<file path="src/rtl/fcp6_pkg.sv">
// Shared definitions for the FCP6 2-bit serial link: beat qualifiers, header
// field positions, payload geometry and the responder state encoding.
package fcp6_pkg;

   localparam logic [1:0] CTRL_IDLE   = 2'b00;
   localparam logic [1:0] CTRL_HEADER = 2'b01;
   localparam logic [1:0] CTRL_DATA   = 2'b10;
   localparam logic [1:0] CTRL_END    = 2'b11;

   localparam int RW_BIT   = 7;
   localparam int ID_MSB   = 6;
   localparam int ID_LSB   = 4;
   localparam int ADDR_MSB = 3;
   localparam int ADDR_LSB = 0;

   localparam int BEATS_PER_BYTE = 4;
   localparam int BEAT_CNT_W     = 3;
   localparam int REG_DEPTH      = 16;

   typedef enum logic [2:0] {
      ST_IDLE,
      ST_HDR,
      ST_IGNORE,
      ST_WDATA,
      ST_WEND,
      ST_TURN,
      ST_RDATA
   } fcp6_state_e;

   // Even-parity beat that trails a payload byte when parity is enabled.
   function automatic logic [1:0] parity_beat(input logic [7:0] value);
      return {1'b0, ^value};
   endfunction

endpackage

</file>
<file path="src/rtl/fcp6_beat_shifter.sv">
// 2-bit-in / 8-bit-out shift register with a beat counter. Assembles header and
// write bytes, and serialises a loaded read byte MSB pair first.
module fcp6_beat_shifter
   import fcp6_pkg::*;
(
   input  logic                  clk,
   input  logic                  rst,
   input  logic                  load_i,
   input  logic [7:0]            load_data_i,
   input  logic                  shift_i,
   input  logic                  clr_i,
   input  logic [1:0]            data_i,
   output logic [7:0]            byte_o,
   output logic [1:0]            msb_pair_o,
   output logic [BEAT_CNT_W-1:0] count_o
);

   logic [7:0]            byte_q,  byte_d;
   logic [BEAT_CNT_W-1:0] count_q, count_d;

   always_comb begin
      byte_d  = byte_q;
      count_d = count_q;
      if (load_i) begin
         byte_d  = load_data_i;
         count_d = '0;
      end else begin
         if (shift_i) begin
            byte_d  = {byte_q[5:0], data_i};
            count_d = count_q + BEAT_CNT_W'(1);
         end
         // Clear beats the increment so the last header beat can shift and restart the count.
         if (clr_i) begin
            count_d = '0;
         end
      end
   end

   always_ff @(posedge clk) begin
      if (rst) begin
         byte_q  <= '0;
         count_q <= '0;
      end else begin
         byte_q  <= byte_d;
         count_q <= count_d;
      end
   end

   assign byte_o     = byte_q;
   assign msb_pair_o = byte_q[7:6];
   assign count_o    = count_q;

endmodule

</file>
<file path="src/rtl/fcp6_responder.sv">
// FCP6 responder: decodes master beats, commits writes to a 16x8 register file and
// serves reads. Define FCP6_PARITY_EN to add an even-parity beat to every payload.
module fcp6_responder
   import fcp6_pkg::*;
#(
   parameter logic [2:0] SLAVE_ID  = 3'd6,
   parameter logic [7:0] REG_RESET = 8'h00
) (
   input  logic       clk,
   input  logic       rst,
   input  logic [1:0] ctrl_in,
   input  logic [1:0] data_in,
   output logic [1:0] data_out,
   output logic       data_valid_out,
   output logic       ack,
   output logic       err,
   output logic       busy,
   output logic [7:0] received_data,
   output logic [3:0] received_addr
);

   localparam logic [BEAT_CNT_W-1:0] LAST_BYTE_BEAT = BEAT_CNT_W'(BEATS_PER_BYTE - 1);
`ifdef FCP6_PARITY_EN
   localparam logic [BEAT_CNT_W-1:0] PARITY_BEAT  = BEAT_CNT_W'(BEATS_PER_BYTE);
   localparam logic [BEAT_CNT_W-1:0] LAST_RD_BEAT = PARITY_BEAT;
`else
   localparam logic [BEAT_CNT_W-1:0] LAST_RD_BEAT = LAST_BYTE_BEAT;
`endif

   fcp6_state_e state_q, state_d;
   logic        ack_q, ack_d;
   logic        err_q, err_d;
   logic        fault;
   logic [3:0]  addr_q, addr_d;
   logic [7:0]  received_data_q;
   logic [3:0]  received_addr_q;
   logic        wr_en;

   logic [7:0]           regfile_q [REG_DEPTH];
   logic [7:0]           rd_data_q;
   logic [REG_DEPTH-1:0] wr_sel;

   logic                  sh_load, sh_shift, sh_clr;
   logic [7:0]            sh_byte;
   logic [1:0]            sh_msb_pair;
   logic [BEAT_CNT_W-1:0] sh_count;

   logic [7:0] hdr_byte;
   logic [3:0] hdr_addr;

   // The header byte is complete combinationally while its 4th beat is on the wire.
   assign hdr_byte = {sh_byte[5:0], data_in};
   assign hdr_addr = hdr_byte[ADDR_MSB:ADDR_LSB];

   fcp6_beat_shifter u_shifter (
      .clk         (clk),
      .rst         (rst),
      .load_i      (sh_load),
      .load_data_i (rd_data_q),
      .shift_i     (sh_shift),
      .clr_i       (sh_clr),
      .data_i      (data_in),
      .byte_o      (sh_byte),
      .msb_pair_o  (sh_msb_pair),
      .count_o     (sh_count)
   );

   always_ff @(posedge clk) begin
      if (rst) begin
         state_q         <= ST_IDLE;
         ack_q           <= 1'b0;
         err_q           <= 1'b0;
         addr_q          <= '0;
         received_data_q <= REG_RESET;
         received_addr_q <= '0;
      end else begin
         state_q <= state_d;
         ack_q   <= ack_d;
         err_q   <= err_d;
         addr_q  <= addr_d;
         if (wr_en) begin
            received_data_q <= sh_byte;
            received_addr_q <= addr_q;
         end
      end
   end

   always_comb begin
      state_d  = state_q;
      ack_d    = 1'b0;
      err_d    = 1'b0;
      fault    = 1'b0;
      addr_d   = addr_q;
      wr_en    = 1'b0;
      sh_load  = 1'b0;
      sh_shift = 1'b0;
      sh_clr   = 1'b0;
      case (state_q)
         ST_IDLE: begin
            if (ctrl_in == CTRL_HEADER) begin
               sh_shift = 1'b1;
               state_d  = ST_HDR;
            end
         end
         ST_HDR: begin
            if (ctrl_in != CTRL_HEADER) begin
               fault = 1'b1;
            end else begin
               sh_shift = 1'b1;
               if (sh_count == LAST_BYTE_BEAT) begin
                  sh_clr = 1'b1;
                  addr_d = hdr_addr;
                  if (hdr_byte[ID_MSB:ID_LSB] != SLAVE_ID) begin
                     state_d = ST_IGNORE;
                  end else if (hdr_byte[RW_BIT]) begin
                     state_d = ST_TURN;
                  end else begin
                     state_d = ST_WDATA;
                  end
               end
            end
         end
         ST_IGNORE: begin
            if (ctrl_in == CTRL_END || ctrl_in == CTRL_IDLE) begin
               sh_clr  = 1'b1;
               state_d = ST_IDLE;
            end
         end
         ST_WDATA: begin
            if (ctrl_in != CTRL_DATA) begin
               fault = 1'b1;
            end else begin
`ifdef FCP6_PARITY_EN
               if (sh_count == PARITY_BEAT) begin
                  if (data_in == parity_beat(sh_byte)) begin
                     state_d = ST_WEND;
                  end else begin
                     fault = 1'b1;
                  end
               end else begin
                  sh_shift = 1'b1;
               end
`else
               sh_shift = 1'b1;
               if (sh_count == LAST_BYTE_BEAT) begin
                  state_d = ST_WEND;
               end
`endif
            end
         end
         ST_WEND: begin
            if (ctrl_in == CTRL_END) begin
               wr_en   = 1'b1;
               ack_d   = 1'b1;
               sh_clr  = 1'b1;
               state_d = ST_IDLE;
            end else begin
               fault = 1'b1;
            end
         end
         ST_TURN: begin
            if (ctrl_in != CTRL_IDLE) begin
               fault = 1'b1;
            end else begin
               sh_load = 1'b1;
               state_d = ST_RDATA;
            end
         end
         ST_RDATA: begin
            if (ctrl_in != CTRL_IDLE) begin
               fault = 1'b1;
            end else if (sh_count == LAST_RD_BEAT) begin
               ack_d   = 1'b1;
               sh_clr  = 1'b1;
               state_d = ST_IDLE;
            end else begin
               sh_shift = 1'b1;
            end
         end
         default: begin
            state_d = ST_IDLE;
         end
      endcase
      if (fault) begin
         err_d    = 1'b1;
         sh_shift = 1'b0;
         sh_clr   = 1'b1;
         state_d  = ST_IDLE;
      end
   end

`ifdef FCP6_PARITY_EN
   logic [1:0] par_q;

   always_ff @(posedge clk) begin
      if (rst) begin
         par_q <= '0;
      end else if (sh_load) begin
         par_q <= parity_beat(rd_data_q);
      end
   end
`endif

   always_comb begin
      busy           = (state_q != ST_IDLE) && (state_q != ST_IGNORE);
      data_valid_out = (state_q == ST_RDATA);
      data_out       = 2'b00;
      if (state_q == ST_RDATA) begin
         data_out = sh_msb_pair;
`ifdef FCP6_PARITY_EN
         if (sh_count == PARITY_BEAT) begin
            data_out = par_q;
         end
`endif
      end
   end

   generate
      for (genvar gi = 0; gi < REG_DEPTH; gi++) begin : g_wr_sel
         assign wr_sel[gi] = wr_en && (addr_q == 4'(gi));
      end
   endgenerate

   always_ff @(posedge clk) begin
      if (rst) begin
         for (int i = 0; i < REG_DEPTH; i++) begin
            regfile_q[i] <= REG_RESET;
         end
      end else begin
         for (int i = 0; i < REG_DEPTH; i++) begin
            if (wr_sel[i]) begin
               regfile_q[i] <= sh_byte;
            end
         end
      end
   end

   // Registered read addressed by the header as it completes, ready for the turnaround load.
   always_ff @(posedge clk) begin
      if (rst) begin
         rd_data_q <= '0;
      end else begin
         rd_data_q <= regfile_q[hdr_addr];
      end
   end

   assign ack           = ack_q;
   assign err           = err_q;
   assign received_data = received_data_q;
   assign received_addr = received_addr_q;

endmodule
</file>
<file path="config.mk">
export PLATFORM = ihp-sg13g2
export DESIGN_NAME = fcp6_responder
export DESIGN_NICKNAME = d
export VERILOG_FILES = /design/src/rtl/fcp6_pkg.sv /design/src/rtl/fcp6_beat_shifter.sv /design/src/rtl/fcp6_responder.sv
export SDC_FILE = /design/constraint.sdc
export NUM_CORES = 1
export LEC_CHECK = 0
export BUFFER_PORTS_ARGS = -buffer_cell sg13g2_buf_2
export CORE_ASPECT_RATIO = 1.5
export CORE_MARGIN = 20
export CORE_UTILIZATION = 25
export DETAILED_ROUTE_END_ITERATION = 6
export HOLD_SLACK_MARGIN = 0.08
export PLACE_DENSITY_LB_ADDON = 0.12
export SKIP_LAST_GASP = 1
export SLEW_MARGIN = 10
export SYNTH_ARGS = -nofsm -noshare
export SYNTH_HDL_FRONTEND = slang
export SYNTH_SLANG_ARGS = --single-unit
</file>
<file path="constraint.sdc">
create_clock -name clk -period 1.7 [get_ports clk]
set_input_delay 0.34 -clock clk [delete_from_list [all_inputs] [get_ports clk]]
set_output_delay 0.34 -clock clk [all_outputs]
set_load 0.02 [all_outputs]
</file>
==> results of run 1 <==
[flip-flops by register name, summed over array words and instances (netlist names)]
register           cells
received_addr          4
state_q                3
addr_q                 4
u_shifter.count_o      3
regfile_q            128
rd_data_q              8
received_data          8
err                    1
ack                    1
u_shifter.byte_o       8
[report_power, final]
part	internal (mW)	switching, mW
logic	0.158	0.203
registers	5.38	0.0113
clock network	4.19	1.57
[critical path, cell delays in order, from the launching register on]
cell	delay, ps
dfrbpq_1	180
buf_1	160
inv_1	120
buf_1	160
nor3_1	120
buf_2	130
[layout make-up]
cell class	count	area (um^2)
multi-input combinational	506	6380
fill	4047	42000
sequential	168	8230
clock buffer	49	2220
clock inverter	8	43.5
tie	168	1220
inverter	20	109
timing repair buffer	137	1210
[cells in the final DEF (no fill, tap or decap), drive strengths merged]
cell / instances
mux4: 35
a22oi: 6
or2: 3
nand4: 8
and4: 2
nor2: 22
dfrbpq: 168
buf: 186
nor2b: 72
a21o: 2
nor4: 6
nor3: 14
nand3: 68
or3: 1
nand2b: 7
inv: 28
o21ai: 82
nand2: 53
xnor2: 1
nand3b: 3
mux2: 84
tiehi: 168
a21oi: 27
a221oi: 2
and2: 8
[stage by stage]
step	hold WS (ps)	power, mW	cells
floorplan	266	5.70	946
global placement	276	5.80	999
detailed placement	280	5.79	999
CTS	187	11.6	1056
global route	169	11.8	1056
finish	214	11.5	1056
[metal layers]
metal	track usage, %	up-vias	share of wire, %
Metal1	-	3293	-
Metal3	7.83	45	39
Metal5	0	-	0
Metal2	14.6	2785	60
Metal4	0	0	1.1
[worst paths after layout]
check / start / end / slack, ps
worst max register to register: state_q[1] / regfile_q[13][1] / 250
worst max-delay path: state_q[1] / data_out[1] / 190
worst min-delay path: rst / received_data[4] / 210
worst min register to register: regfile_q[8][5] / regfile_q[8][5] / 280
[cell families after synthesis]
family                 Yosys count
AO/OA/AOI/OAI                  119
XOR/XNOR                         1
buffers and inverters          104
flip-flops                     168
multiplexers                   119
other                            1
AND/OR/NAND/NOR                267
==> results by group, run 1 <==
Run status
  – Status: complete, but fails checks
  – Failing checks: fanout limit

GRT
  – Overflow after GRT: 0
  – Antenna violations before repair: 0
  – Number of global-route vias before repair: 6549
  – First-pass GRT wire length: between 40000 and 50000 um
  – Largest net degree at the start of global routing: 17
  – Total global-route track usage: 5.44%

STA
  – Sum Neg Setup Slack: 0 ps
  – Max Fclk: around 660 MHz
  – Max_slew headroom: 87.9%
  – Final WS setup: 192 ps
  – Fin crit share: 88.7%
  – Max-fanout violation count: 1
  – RSZ-0062 raised after global routing: false
  – Endpoints failing hold: 0
  – Final max-slew violation count: 0
  – Worst-Margin Slew: around 300 ps
  – Final setup viols: 0
  – Final clock skew: 8.34 ps
  – Crit path time final: 1510 ps

Cells and area
  – Area grow syn2layout: 24.8%
  – Finished Core Util: between 30% and 40%
  – Nets: 1056
  – Post-Layout Inst Area: a little under 20000 um^2
  – N_diodes: 0
  – Fraction of layout cells with a size suffix above 1: roughly 11%

Clock network
  – CTS tree: built
  – H-tree Lvls: 5
  – Post-CTS setup buffers: 0
  – Reg clk slew, reported paths: 20 ps
  – CTS Hold Bufs: 0
  – Root buffer cell: buf_16
  – Max Buffers Root-to-Sink: 3
  – CTS resizes: 0
  – Clock Latency Late Sink: 300 ps
  – Clock Sinks: between 150 and 200
  – Num CTS Buffers: 49

Logic synthesis
  – Mapped Cells: 779
  – Main synth FF type: dfrbpq_1
  – Cell with the most instances after synthesis: dfrbpq_1
  – Netlist Area Pre-Place: 15600 um^2
  – Count of cell types in the netlist: 31
  – Yosys top cell area share: 52.9%
  – Compound-cell area share of the yosys netlist: 7.13%
  – Seq/Total Area, Yosys: 52.9%
  – Post-synth top cells: 168 x dfrbpq_1, 84 x mux2_1, 82 x o21ai_1
  – Post-synthesis xor/xnor area fraction: 0.0933%
  – Seq cells post-synth: 168
  – Mapped Avg Cell Area: 20.0 um^2
  – Synth area leader: dfrbpq_1
  – Largest family of logic cells by synthesized area: multiplexers
  – Synth top area cells: dfrbpq_1 53%, mux2_1 9.8%, mux4_1 8.6%
  – Mux contribution to synthesized area: 18.4%
  – Ys Warns: 1
  – Simple-gate share of the synthesized area: 15.4%

Die
  – Io pins: 24
  – Total Die Area: 84200 um^2
  – Width of the die: around 240 um
  – Tap Count: 0
  – Chip height: 345 um
  – Core area: 61400 um^2
  – Row count: 80
  – Initial Util: 25.3%

Placement
  – DP Area: 17200 um^2
  – Setup WS pre-CTS: 35.2 ps
  – Placer Congestion: about 0.45
  – Dpl hpwl: 24500 um
  – Port Buffers: 23

Routing
  – Initial DRC count: 227
  – Drt pass-1 iters: 4
  – DRC: 0
  – Routed Metal2 length: 19900 um
  – ANT nets after route: 0
  – Metal3 Routed Length: ~13000 um
  – Drt wl/cell: ~31 um
  – Metal4 WL post-DR: around 380 um
  – Vias/cell: 5.80
  – Detailed Route WL: 33200 um
  – Via count: 6123

Pwr
  – Power per cell area: slightly below 600 nW/um^2
  – Leak: ~2700 nW
  – Worst ir drop on vdd: 10400 uV

Worst hold path
  – Path category of the worst min-delay check: in -> reg
  – Hold depth: 2

Worst setup path
  – R2R cell count: 8
  – Startpoint types: flip-flop
  – CP Capture Type: output pin
  – Worst-path fanout max: 8
  – CP Data Required Time: 1360 ps
  – Arrival time worst endpoint: roughly 1200 ps
  – Crit path kind: reg -> out

Run
  – Max-cap check violation count: 0
Power figures use the tool's default switching activity.
==> inputs of run 2 (changes only) <==
==> constraint.sdc (replaced) <==
create_clock -name clk -period 1.7 [get_ports clk]
set_input_delay 0.17 -clock clk [delete_from_list [all_inputs] [get_ports clk]]
set_output_delay 0.17 -clock clk [all_outputs]
set_load 0.02 [all_outputs]
==> run 2 against run 1 <==
The run still ends with fanout limit unresolved. Total power is 0.10% higher. Die area stayed put. Clock power hardly changed. Flip-flop and latch count stayed put. Register-to-register slack worse by 20 ps. Core utilization is 0.15 points lower. Clock-buffer cell count stayed put. Largest power group unchanged.
==> results by group, run 2 (synthesized netlist as in run 1, its figures left out) <==
Cells and area
  – Area grow syn2layout: 24.3%
  – Nets: 1046
  – Fraction of layout cells with a size suffix above 1: 10.7%
  – Most frequent cells in the layout: 168 x dfrbpq_1, 168 x tiehi, 84 x mux2_1
  – Max reg flops: 128
  – Finished Core Util: around a third
  – Top reg by flops: regfile_q
  – N_diodes: 0

Pwr
  – Power per cell area: 596 nW/um^2
  – Leak: ~2700 nW
  – Worst ir drop on vdd: around 20000 uV

STA
  – Max Fclk: 680 MHz
  – Max_slew headroom: 82.5%
  – Crit path time final: 1470 ps
  – Worst-Margin Slew: ~440 ps
  – Final max-slew violation count: 0
  – RSZ-0062 raised after global routing: false
  – Max-fanout violation count: 1
  – Worst hold slack: 196 ps
  – Endpoints failing hold: 0
  – Sum Neg Setup Slack: 0 ps
  – Final setup viols: 0
  – Fin crit share: 86.5%
  – Final clock skew: 17.8 ps

Routing
  – ANT nets after route: 0
  – Initial DRC count: 245
  – Drt pass-1 iters: 4
  – Via count: 6120
  – DRC: 0
  – Drt wl/cell: about 31 um
  – Vias/cell: 5.85
  – Detailed Route WL: 32900 um

Clock network
  – Clock Sinks: between 150 and 200
  – Num CTS Buffers: 49
  – Root buffer cell: buf_16
  – Clock Latency Late Sink: about 300 ps
  – Reg clk slew, reported paths: approximately 20 ps
  – H-tree Lvls: 5
  – CTS tree: built
  – Max Buffers Root-to-Sink: 3

Die
  – Initial Util: roughly 25%
  – Chip height: 345 um
  – Io pins: 24
  – Core area: 61400 um^2
  – Total Die Area: 84200 um^2
  – Tap Count: 0
  – Width of the die: roughly 240 um
  – Row count: 80

Worst setup path
  – CP Capture Type: flip-flop
  – CP Data Required Time: 1870 ps
  – Cells along the critical path: nor2b_1, a22oi_1, o21ai_1, buf_8, mux2_1, a21oi_1
  – Crit path kind: reg -> reg
  – Arrival time worst endpoint: 1640 ps
  – Critical path buffers and inverters: 1
  – Slowest stage delay, CP: 300 ps
  – CP max stage cell: o21ai_1
  – Startpoint types: flip-flop
  – Largest delay share family, worst path: compound AO/OA/AOI/OAI gates
  – Worst-path fanout max: 8

GRT
  – Antenna violations before repair: 0
  – Number of global-route vias before repair: 6387
  – First-pass GRT wire length: 48600 um
  – Overflow after GRT: 0
  – Total global-route track usage: 5.35%
  – Largest net degree at the start of global routing: 17

Placement
  – Dpl hpwl: 24400 um
  – Port Buffers: 23
  – Placer Congestion: 0.453

Worst hold path
  – Path category of the worst min-delay check: in -> reg

Run status
  – Failing checks: fanout limit
  – Status: complete, but fails checks

Run
  – Max-cap check violation count: 0
[run 2: cell count changes in the layout (fill, tap and decap cells not counted), sizes merged]
cell / delta
buf: -12
dlygate4sd3: +2
[run 2: metal layers]
metal / up-vias / routed length (um) / GRT usage (%)
Metal1: 3274 / - / -
Metal3: 58 / 12800 / 7.53
Metal4: 3 / 265 / 0
Metal2: 2785 / 19900 / 14.6
Metal5: - / 13 / 0
[run 2: power breakdown]
part / internal [mW] / switching (mW) / total (mW)
Sequential: 5.38 / 0.0117 / 5.39
Clock: 4.19 / 1.58 / 5.77
Combinational: 0.158 / 0.202 / 0.361
Total: 9.73 / 1.79 / 11.5
[run 2: through the flow]
stage	worst slack [ps]	instances	cell area [um^2]	total power [mW]
global placement	38.8	984	17000	5.79
CTS	84.8	1042	19300	11.6
finish	230	1046	19300	11.5
global route	32.4	1046	19300	11.8
floorplan	486	946	16800	5.70
detailed placement	49.9	984	17000	5.79
[run 2: worst reg2reg max path, stage by stage (launching register included)]
cell,delay [ps]
dfrbpq_1,200
nor2b_1,270
a22oi_1,140
o21ai_1,300
buf_8,180
mux2_1,170
a21oi_1,90
[run 2: worst paths after layout]
path              cells after the start        startpoint  slack [ps]                   to
setup / recovery                      6        state_q[1]         230  u_shifter.byte_o[2]
setup reg to reg                      6        state_q[1]         230  u_shifter.byte_o[2]
hold reg to reg                       2  regfile_q[14][5]         290     regfile_q[14][5]
hold / removal                        3        ctrl_in[1]         200                  ack
[run 2: repair_timing]
| item | CTS | global route |
|---|---|---|
| hold endpoints to repair | 1 | 1 |
| endpoints found under the setup margin | 0 | 31 |
| setup buffers | 0 | 3 |
| resized for setup | 0 | 1 |
| hold buffers | 1 | 1 |
[run 2: cell type report]
class / count / area (um^2)
timing repair buffer: 127 / 1110
sequential: 168 / 8230
clock inverter: 8 / 43.5
multi-input combinational: 506 / 6390
tie: 168 / 1220
inverter: 20 / 109
fill: 3994 / 42100
clock buffer: 49 / 2220
